==> config.mk <==
export PLATFORM = ihp-sg13g2
export DESIGN_NAME = clk_div_multi
export DESIGN_NICKNAME = d
export VERILOG_FILES = /design/src/rtl/clk_div_pkg.sv /design/src/rtl/clk_div_chan.sv /design/src/rtl/clk_div_multi.sv
export SDC_FILE = /design/constraint.sdc
export NUM_CORES = 1
export LEC_CHECK = 0
export BUFFER_PORTS_ARGS = -buffer_cell sg13g2_buf_2
export CORE_MARGIN = 20
export CORE_UTILIZATION = 58
export CTS_BUF_LIST = sg13g2_buf_8
export DETAILED_ROUTE_END_ITERATION = 8
export PLACE_DENSITY = 0.8
export SYNTH_ARGS = -nofsm -noshare
export SYNTH_HDL_FRONTEND = slang
export SYNTH_HIERARCHICAL = 1
export SYNTH_SLANG_ARGS = --single-unit
==> constraint.sdc <==
create_clock -name clk_100mhz -period 2.6 [get_ports clk_100mhz]
set_input_delay 0 -clock clk_100mhz [delete_from_list [all_inputs] [get_ports clk_100mhz]]
set_output_delay 0 -clock clk_100mhz [all_outputs]
set_load 0.005 [all_outputs]
==> src/rtl/clk_div_pkg.sv <==
// Shared constants and helpers for the multi-channel clock divider.
package clk_div_pkg;

  localparam int MIN_DIV     = 2;
  localparam int DEF_CNT_W   = 16;
  localparam int DEF_DIV_VAL = 4;

  // High-phase length: ceil(N/2), so odd ratios get the extra cycle high.
  function automatic logic [31:0] half_hi(input logic [31:0] n);
    return n - (n >> 1);
  endfunction

  function automatic logic [31:0] clamp_div(input logic [31:0] v);
    return (v < 32'(MIN_DIV)) ? 32'(MIN_DIV) : v;
  endfunction

endpackage

==> src/rtl/clk_div_chan.sv <==
// One divider channel: active/pending ratio, phase counter, registered level and tick.
module clk_div_chan
  import clk_div_pkg::*;
#(
  parameter int CNT_W   = DEF_CNT_W,
  parameter int DEF_DIV = DEF_DIV_VAL
) (
  input  logic             clk_100mhz,
  input  logic             rst,
  input  logic             en,
  input  logic             sync,
  input  logic             load,
  input  logic [CNT_W-1:0] div_val,
  output logic             clk_out,
  output logic             tick,
  output logic             pend
);

  logic [CNT_W-1:0] n_act, n_pend, p;
  logic [CNT_W-1:0] load_val, n_next, p_next, h_next;
  logic             at_end, wrap, pend_next;

  always_comb begin
    load_val = CNT_W'(clamp_div(32'(div_val)));
    at_end   = (p == n_act - CNT_W'(1));
    wrap     = en & (sync | at_end);

    // A load landing on a period boundary wins over any older pending ratio.
    n_next = n_act;
    if (wrap) begin
      if (load)      n_next = load_val;
      else if (pend) n_next = n_pend;
    end

    p_next = p;
    if (wrap)    p_next = '0;
    else if (en) p_next = p + CNT_W'(1);

    pend_next = pend;
    if (wrap)      pend_next = 1'b0;
    else if (load) pend_next = 1'b1;

    h_next = CNT_W'(half_hi(32'(n_next)));
  end

  always_ff @(posedge clk_100mhz) begin
    if (rst) begin
      n_act   <= CNT_W'(DEF_DIV);
      n_pend  <= CNT_W'(DEF_DIV);
      p       <= CNT_W'(DEF_DIV - 1);
      pend    <= 1'b0;
      clk_out <= 1'b0;
      tick    <= 1'b0;
    end else begin
      n_act <= n_next;
      p     <= p_next;
      pend  <= pend_next;
      tick  <= wrap;
      if (load && !wrap) n_pend <= load_val;
      if (en) clk_out <= (p_next < h_next);
    end
  end

endmodule

==> src/rtl/clk_div_multi.sv <==
// Multi-channel programmable clock divider / tick generator on the 100 MHz board clock.
module clk_div_multi
  import clk_div_pkg::*;
#(
  parameter int NUM_CH  = 4,
  parameter int CNT_W   = DEF_CNT_W,
  parameter int DEF_DIV = DEF_DIV_VAL
) (
  input  logic                    clk_100mhz,
  input  logic                    rst,
  input  logic [NUM_CH*CNT_W-1:0] div_val,
  input  logic [NUM_CH-1:0]       div_load,
  input  logic [NUM_CH-1:0]       ch_en,
  input  logic                    sync_all,
  output logic [NUM_CH-1:0]       clk_out,
  output logic [NUM_CH-1:0]       tick,
  output logic [NUM_CH-1:0]       pend
);

  for (genvar i = 0; i < NUM_CH; i++) begin : g_ch
    clk_div_chan #(
      .CNT_W   (CNT_W),
      .DEF_DIV (DEF_DIV)
    ) u_chan (
      .clk_100mhz (clk_100mhz),
      .rst        (rst),
      .en         (ch_en[i]),
      .sync       (sync_all),
      .load       (div_load[i]),
      .div_val    (div_val[i*CNT_W +: CNT_W]),
      .clk_out    (clk_out[i]),
      .tick       (tick[i]),
      .pend       (pend[i])
    );
  end

endmodule
## Word-level counts from Yosys, hierarchy flattened

Cells that the tools add are included.
Widths: inputs -> output; s select.

- Flip-flop bits (word level): 204
- Input bits: 75
- Output and inout port bits: 12
- Word-level logic and storage cells: 92

- Add/sub/neg operators: 12
- Order comparisons: 8
- Eq/ne operators: 4
- Multiplexer cells: 24
- Bitwise logic cells: 8
- Reduce and logical (&&, ||, !) cells: 12

Operators with widths:

| kind | count |
|---|---|
| $mux 16 | 24 |
| $add 16x1->16 const B | 4 |
| $eq 16x16->1 | 4 |
| $lt 16x16->1 | 4 |
| $lt 16x2->1 const B | 4 |
| $sub 16x1->16 const B | 4 |
| $sub 16x15->16 | 4 |
| $reduce_or 2->1 | 4 |
| $and 1x1->1 | 4 |
| $logic_and 1x1->1 | 4 |
| $logic_not 1->1 | 4 |
| $or 1x1->1 | 4 |

## Logic depth before layout (Yosys ltp)

Gate-level depths: netlist of run 1.

- Depth after elaboration: 7
- Depth in mapped cells: 20
- Mapped depth without buffers: 14

## By module

Netlist of run 1, hierarchy kept.

By module, submodules not included:

| module | times used | cells an instance | area an instance (um2) | seq. area each (um2) |
|---|---|---|---|---|
| clk_div_chan | 4 | 597 | 7,923.0 | 2,498.4 |

## Least setup slack after synthesis of run 1

No wires, ideal clock.

- Path type: flip-flop to flip-flop
- From: reg g_ch[0].u_chan.n_act[1]
- To: reg g_ch[0].u_chan.clk_out
- Library setup time: 122 ps
- Arrival time: 2,458 ps
- Required time: 2,478 ps
- Path slack: 20 ps
- Stages on the path, launching flop included: 20
- Path buffers: 5
- Clock period less this slack: 2,580 ps
- Cells stage by stage: dfrbpq_1 buf_16 or4_1 buf_4 nor4_1 xnor2_1 nor3_2 nand4_1 buf_4 o21ai_1 buf_4 nor2_1 or4_1 buf_2 nor4_2 xor2_1 nor2b_1 or3_1 a21o_1 a21oi_2

- Longest elaborated chain between the ends: 7
- Elaborated cells on any way between the ends: 10
- Classes of those cells: 2 x add/sub; 1 x order compare; 1 x eq/ne; 4 x mux; 2 x bitwise

RTL lines:

| what | line | text |
|---|---|---|
| from (decl) | clk_div_chan.sv:19 | `logic [CNT_W-1:0] n_act, n_pend, p;` |
| from (signal assigned) | clk_div_chan.sv:48 | `n_act <= CNT_W'(DEF_DIV);` |
| from (signal assigned) | clk_div_chan.sv:55 | `n_act <= n_next;` |
| $sub 16x1->16 | clk_div_chan.sv:25 | `at_end = (p == n_act - CNT_W'(1));` |
| $eq 16x16->1 | clk_div_chan.sv:25 |  |
| $or 1x1->1 | clk_div_chan.sv:26 | `wrap = en & (sync \| at_end);` |
| $and 1x1->1 | clk_div_chan.sv:26 |  |
| $mux 16 | clk_div_chan.sv:30 | `if (wrap) begin` |
| $sub 16x15->16 | clk_div_pkg.sv:10 | `return n - (n >> 1);` |
| $lt 16x16->1 (*) | clk_div_chan.sv:60 | `if (en) clk_out <= (p_next < h_next);` |
| to (signal assigned) | clk_div_chan.sv:60 |  |
| to (decl) | clk_div_chan.sv:14 | `output logic clk_out,` |

Every way passes the cells marked *; elsewhere a longest branch is shown, timed or not.
A chain may end at the register's enable or synchronous reset.

## Worst setup path after layout of run 1

- From: reg g_ch[0].u_chan.n_act[2]
- To: reg g_ch[0].u_chan.clk_out

Same word-level chain as after synthesis.

==> results of run 1 <==
worst register-to-register path: stages (launching register included):
cell	delay [ns]
dfrbpq_1	0.17
or4_1	0.29
buf_8	0.12
buf_4	0.08
or2_1	0.11
nand3_1	0.05
nand3_1	0.23
a221oi_1	0.26
mux2_1	0.16
nor2b_1	0.14
nand3_1	0.16
buf_1	0.11
buf_1	0.08
nor3_1	0.13
xnor2_1	0.13
a21oi_1	0.05
or3_1	0.13
a21o_1	0.13
a21oi_2	0.06
cells in the mapped netlist, types with 44 or more instances:
| master | n |
|---|---|
| nand2_1 | 252 |
| nor2_1 | 224 |
| dfrbpq_1 | 204 |
| nand3_1 | 180 |
| a21oi_1 | 160 |
| buf_1 | 152 |
| o21ai_1 | 112 |
| nor3_1 | 100 |
| xnor2_1 | 100 |
| inv_1 | 76 |
| nand4_1 | 72 |
| mux2_1 | 60 |
| or2_1 | 60 |
| a221oi_1 | 56 |
| nor2b_1 | 56 |
| nor4_1 | 56 |
| a21o_1 | 52 |
| a22oi_1 | 52 |
| and2_1 | 52 |
| nand2b_1 | 48 |
| xor2_1 | 44 |
what timing repair did:
item                                    in CTS  in global routing
hold endpoints to repair                    60                  0
hold buffers                                62                  0
endpoints found under the setup margin       4                  5
pin swaps                                   86                 53
resized for setup                           44                 21
setup buffers                               41                 24
cell type report:
type	count	area, um2	share of cell area [%]
multi-input combinational	1884	19270	51.78
sequential	204	9994	26.85
timing repair buffer	590	5273	14.17
tie	204	1481	3.978
clock buffer	33	778.4	2.091
inverter	76	413.7	1.111
clock inverter	1	10.89	0.02925
per-layer routing:
layer / wire length [um] / part of all wire (%) / global-route usage, %
Metal4: 6392 / 8.7 / 0.5917
Metal3: 29910 / 41 / 17.84
Metal5: 51 / 0.069 / 0
Metal2: 37130 / 51 / 32.37
flip-flops by register name (all words and copies together), names as in the netlist:
| name | cells |
|---|---|
| g_ch.u_chan/p | 64 |
| g_ch.u_chan/n_pend | 64 |
| g_ch.u_chan/pend | 4 |
| g_ch.u_chan/clk_out | 4 |
| g_ch.u_chan/n_act | 64 |
| g_ch.u_chan/tick | 4 |
report_power, final:
| group | switching (W) | internal, W |
|---|---|---|
| clock network | 0.000823 | 0.000938 |
| logic | 0.00119 | 0.000881 |
| registers | 0.0000941 | 0.00445 |
worst max-delay path by stage:
stage                             end  cells past startpoint               startpoint
2_1_floorplan  g_ch[0].u_chan/clk_out                     19  g_ch[0].u_chan/n_act[1]
3_3_place_gp   g_ch[3].u_chan/clk_out                     16  g_ch[3].u_chan/n_act[1]
3_5_place_dp   g_ch[0].u_chan/clk_out                     17  g_ch[0].u_chan/n_act[1]
4_1_cts        g_ch[0].u_chan/clk_out                     17  g_ch[0].u_chan/n_act[0]
5_1_grt        g_ch[0].u_chan/clk_out                     18  g_ch[0].u_chan/n_act[1]
6_report       g_ch[0].u_chan/clk_out                     18  g_ch[0].u_chan/n_act[2]
through the flow:
step | hold slack, ns | std cells | total power [W] | setup TNS (ns) | worst slack, ns
global route | 0.01906 | 2992 | 0.008689 | -0.8437 | -0.2566
detailed placement | 0.2044 | 2833 | 0.006448 | -0.5044 | -0.1592
CTS | 0.001767 | 2969 | 0.008299 | -0.05396 | -0.03219
floorplan | 0.1093 | 2588 | 0.005916 | 0 | 0.02044
finish | 0.03375 | 2992 | 0.008375 | -0.3118 | -0.1148
global placement | 0.2004 | 2833 | 0.006382 | -0.2806 | -0.1470
kinds of logic after synthesis:
| logic type | share of synthesized area, % |
|---|---|
| other | 0.09160 |
| AOI/OAI and AO/OA | 14.58 |
| xor gates and xnor gates | 6.595 |
| buffers and inverters | 7.969 |
| DFF | 31.53 |
| and+or+nand+nor | 35.79 |
| muxes | 3.435 |
==> key figures, run 1 <==
Status
  • Status: finished with violations
  • Failing checks: setup timing

Final layout
  • N_diodes: 0
  • Commonest non-fill, non-tap cells in the layout: buf_1, nand2_1, nor2_1
  • Final Cell Area: 37220 um2
  • Share of layout cells above drive strength 1: between 8 and 9%
  • Fillers: 2700
  • Core occupancy in the finished layout: 69.20%
  • Nets: ~3.1k
  • Layout area overhead: 17.44%
  • Commonest non-fill, non-tap cell in the layout: buf_1

Die
  • Cell Rows: 61
  • Die Width: 273.8 um
  • DIE AREA: around 75000 um2
  • Core area: about 54000 um2
  • Ports: 87
  • Initial Util: 58.92%
  • DIE HEIGHT: ~270 um
  • Tap cells: 0

Timing
  • RSZ-0062 raised after global routing: true
  • Period utilization: 104.4%
  • FMAX: roughly 370 MHz
  • Skew final: approximately 0.0063 ns
  • Max-fanout violation count: 0
  • Worst-Margin Slew: 0.3540 ns
  • Final setup fails: 4
  • Worst Setup Slack, final: -0.1148 ns
  • Endpoints failing hold: 0
  • Slew HR: 85.88%
  • Max-slew violations: 0
  • Crit path time final: between 2 and 3 ns

Synthesis
  • Synth cell types: 35
  • Leading area contributor after synthesis: dfrbpq_1
  • Synth area leaders: dfrbpq_1, nand2_1, nand3_1
  • Post-synthesis cell area: 31690 um2
  • Register bit count reported by yosys: around 200
  • Ys Warns: 7
  • Dominant synthesized flop cell: dfrbpq_1
  • Post-synthesis sequential area ratio: around a third
  • Post-Synthesis Cells: 2388
  • Share of the synthesized area in the top cell type: between 30% and 40%
  • Mean post-synth cell area: 13.27 um2

Routing
  • Via count: between 15k and 20k
  • Post-route DRC: 0
  • Initial DRT Pass Iterations: 5
  • WL final: between 70000 and 80000 um
  • Initial drt markers: roughly 1.6k
  • ANT nets after route: 0
  • WL/cell: approximately 25 um
  • Routed vias/inst: ~6.5

Critical path
  • Cell Chain, Critical Path: or4_1 > buf_8 > buf_4 > or2_1 > nand3_1 > nand3_1 > a221oi_1 > mux2_1 > nor2b_1 > nand3_1 > buf_1 > buf_1 > nor3_1 > xnor2_1 > a21oi_1 > or3_1 > a21o_1 > a21oi_2
  • Critical Path Sink Type: flip-flop
  • Element type at the critical path start: flip-flop
  • Delay-heaviest family, CP: simple AND/OR/NAND/NOR gates
  • Most used cell, CP: nand3_1
  • Reg2reg path depth: 18
  • Critical path data required time: roughly 2.8 ns
  • Crit path kind: flip-flop to flip-flop
  • CP Buf/Inv Count: 4
  • FF-to-FF setup slack: -0.11 ns
  • Crit-path max cell delay: 0.29 ns
  • RR Endpoint: g_ch[0].u_chan/clk_out
  • CP arrival: between 2 and 3 ns
  • Reg2reg start: g_ch[0].u_chan/n_act[2]
  • Crit path max-delay cell type: or4_1
  • CP Max Fanout: 4

Clocking
  • CTS max path bufs: 3
  • CTS tree: built
  • CTS Root Cell: buf_8
  • Sink Count: between 200 and 250
  • Reg clk slew, reported paths: about 0.03 ns
  • Num CTS Buffers: 31
  • Clock latency on the worst-skew pair: approximately 0.28 ns
  • # H-tree levels: 2

Hold path
  • Worst hold start: div_val[0]
  • Min-Delay Path Class: input port to flip-flop
  • Hold Path End: g_ch[0].u_chan/n_pend[0]
  • Hold Path Cell Cnt: 4

Power
  • Pleak: ~1200 nW
  • Peak VDD IR: approximately 4.7 mV
  • Power Dens Cells: 225.0 nW/um2

Global routing
  • Via count of the first global-routing pass: 18.02k
  • Gr usage total: around an eighth
  • Global-route wire length before repair: around 120000 um
  • Initial antenna violation count: 0
  • Largest net degree at the start of global routing: 9
  • GRT overflow: 0

Place
  • Port Buffer Count: between 80 and 90
  • Hpwl dp: 57680 um
  • Final GP Congestion: ~0.56
  • Dpl cell area: approximately 35000 um2

Flow run
  • Max Cap Violations: 0
Power figures use the tool's default switching activity.
==> run 2: changes to the inputs <==
--- a/config.mk
+++ b/config.mk
@@ -7,10 +7,10 @@
 export LEC_CHECK = 0
 export BUFFER_PORTS_ARGS = -buffer_cell sg13g2_buf_2
 export CORE_MARGIN = 20
-export CORE_UTILIZATION = 58
+export CORE_UTILIZATION = 64
 export CTS_BUF_LIST = sg13g2_buf_8
 export DETAILED_ROUTE_END_ITERATION = 8
-export PLACE_DENSITY = 0.8
+export PLACE_DENSITY = 0.84
 export SYNTH_ARGS = -nofsm -noshare
 export SYNTH_HDL_FRONTEND = slang
 export SYNTH_HIERARCHICAL = 1
==> constraint.sdc (replaced) <==
create_clock -name clk_100mhz -period 2.5 [get_ports clk_100mhz]
set_input_delay 0 -clock clk_100mhz [delete_from_list [all_inputs] [get_ports clk_100mhz]]
set_output_delay 0 -clock clk_100mhz [all_outputs]
set_load 0.005 [all_outputs]
==> key figures, run 2 (synthesis gave the netlist of run 1 again) <==
Die
  • Core area: approximately 50000 um2
  • Initial Util: around two thirds
  • Die Width: roughly 260 um
  • DIE AREA: slightly below 70000 um2
  • DIE HEIGHT: approximately 260 um
  • Tap cells: 0
  • Cell Rows: between 50 and 60
  • Ports: 87

Clocking
  • CTS tree: built
  • Sink Count: a little over 200
  • Reg clk slew, reported paths: around 0.04 ns
  • CTS max path bufs: 3
  • Num CTS Buffers: 31
  • CTS Root Cell: buf_8
  • Clock latency on the worst-skew pair: between 0.2 and 0.3 ns
  • # H-tree levels: 2

Timing
  • Worst-Margin Slew: about 0.38 ns
  • FMAX: approximately 360 MHz
  • Worst Setup Slack, final: -0.2452 ns
  • RSZ-0062 raised after global routing: true
  • Slew HR: between 80% and 90%
  • Final setup fails: 4
  • Endpoints failing hold: 0
  • Crit path time final: between 2 and 3 ns
  • Setup TNS: -0.8253 ns
  • Skew final: ~0.011 ns
  • Period utilization: 109.8%
  • Max-fanout violation count: 0
  • Max-slew violations: 0

Flow run
  • Max Cap Violations: 0

Critical path
  • CP Max Fanout: 7
  • CP Buf/Inv Count: 6
  • Critical path data required time: between 2 and 3 ns
  • Element type at the critical path start: flip-flop
  • Crit-path max cell delay: around 0.23 ns
  • Critical Path Sink Type: flip-flop
  • CP arrival: between 2 and 3 ns
  • Delay-heaviest family, CP: simple AND/OR/NAND/NOR gates
  • Cell Chain, Critical Path: or4_1 > buf_8 > buf_1 > nor4_2 > nand3b_1 > nand3b_1 > nand4_1 > buf_4 > buf_2 > mux2_1 > nor3_2 > nand3_1 > buf_1 > buf_1 > nor3_1 > xnor2_1 > a21oi_1 > or3_1 > a21o_1 > a21oi_2
  • Crit path max-delay cell type: or4_1
  • Most used cell, CP: buf_1
  • Crit path kind: flip-flop to flip-flop

Hold path
  • Min-Delay Path Class: input port to flip-flop

Routing
  • Metal2 Wirelength: 37720 um
  • ANT nets after route: 0
  • Metal3 wire len: approximately 31000 um
  • Via count: between 20k and 25k
  • Initial DRT Pass Iterations: 5
  • Post-route DRC: 0
  • Initial drt markers: around 1.8k
  • WL/cell: around 25 um
  • Routed vias/inst: roughly 6.6
  • Metal4 Wirelength: 7356 um
  • WL final: between 70000 and 80000 um

Power
  • Pleak: ~900 nW
  • Peak VDD IR: 6.374 mV
  • Power Dens Cells: between 200 and 250 nW/um2

Place
  • Hpwl dp: between 50000 and 60000 um
  • Final GP Congestion: 0.5391
  • Cell Count Post-Placement: just under 3k
  • Port Buffer Count: 86
  • Dpl ws: -0.2415 ns

Global routing
  • Global-route wire length before repair: around 120000 um
  • Via count of the first global-routing pass: 18.68k
  • Largest net degree at the start of global routing: 9
  • Gr usage total: 13.88%
  • GRT overflow: 0
  • Initial antenna violation count: 0

Final layout
  • Final Instance Count excl. Fillers: 3081
  • N_diodes: 0
  • Share of layout cells above drive strength 1: 9.283%
  • Layout area overhead: 19.93%
  • Nets: ~3.2k
  • Top flop regs: g_ch.u_chan/n_act: 64 flops, g_ch.u_chan/n_pend: 64 flops, g_ch.u_chan/p: 64 flops
  • Commonest non-fill, non-tap cell in the layout: buf_1
  • Commonest non-fill, non-tap cells in the layout: buf_1, nand2_1, nor2_1

Status
  • Status: finished with violations
  • Failing checks: setup timing
[run 2: cell count changes in the layout (fill, tap and decap cells not counted), moves of 4 or more]
cell,change
buf_1,+72
dfrbpq_1,-5
inv_1,+4
dfrbpq_2,+5
nor4_1,-7
buf_2,+12
nor4_2,+7
[run 2: what timing repair did]
item                                    CTS  global route
hold buffers                             61             0
pin swaps                                90            67
endpoints found under the setup margin    4            22
resized for setup                        35            36
endpoints found under the hold margin    61             0
setup buffers                            36            35
[run 2: tightest hold or removal path: stages]
cell     delay, ns
buf_2         0.06
nand2_1       0.07
o21ai_1       0.08
nor2b_1       0.07
[run 2: per-stage QoR]
step	utilization (%)	power (W)	instance area, um2	hold WS (ns)
5_1_grt	78.01	0.009150	38010	0.01932
6_report	78.01	0.008828	38010	0.04012
4_1_cts	77.14	0.008704	37580	0.01542
3_3_place_gp	72.57	0.006707	35360	0.1974
2_1_floorplan	-	0.006166	33230	0.1093
3_5_place_dp	72.57	0.006793	35360	0.2003
[run 2: power by group]
group	internal, W	switching, W
clock network	0.000977	0.000860
logic	0.000971	0.00130
registers	0.00462	0.0000948
total	0.00657	0.00225
[run 2: path summary, 6_finish.rpt]
check	endpoint	cells past startpoint	from	slack [ns]
setup / recovery	g_ch[0].u_chan/clk_out	20	g_ch[0].u_chan/n_act[1]	-0.25
hold / removal	g_ch[3].u_chan/n_pend[0]	4	div_val[48]	0.04
setup reg to reg	g_ch[0].u_chan/clk_out	20	g_ch[0].u_chan/n_act[1]	-0.25
hold reg to reg	g_ch[3].u_chan/n_pend[6]	2	g_ch[3].u_chan/n_pend[6]	0.30
[run 2: metal layers]
metal,vias to the layer above,track usage (%),share of wire [%]
Metal5,-,0,0.11
Metal4,12,0.9121,9.7
Metal3,1356,20.16,41
Metal2,9102,36.31,50
Metal1,9716,-,-
[run 2: final cells by class]
type	instances	area [um2]
Sequential cell	204	10000
Clock inverter	4	21.77
Fill cell	2079	10710
Clock buffer	33	778.4
Tie cell	204	1481
Inverter	76	413.7
Multi-Input combinational cell	1884	19360
Timing Repair Buffer	676	5958
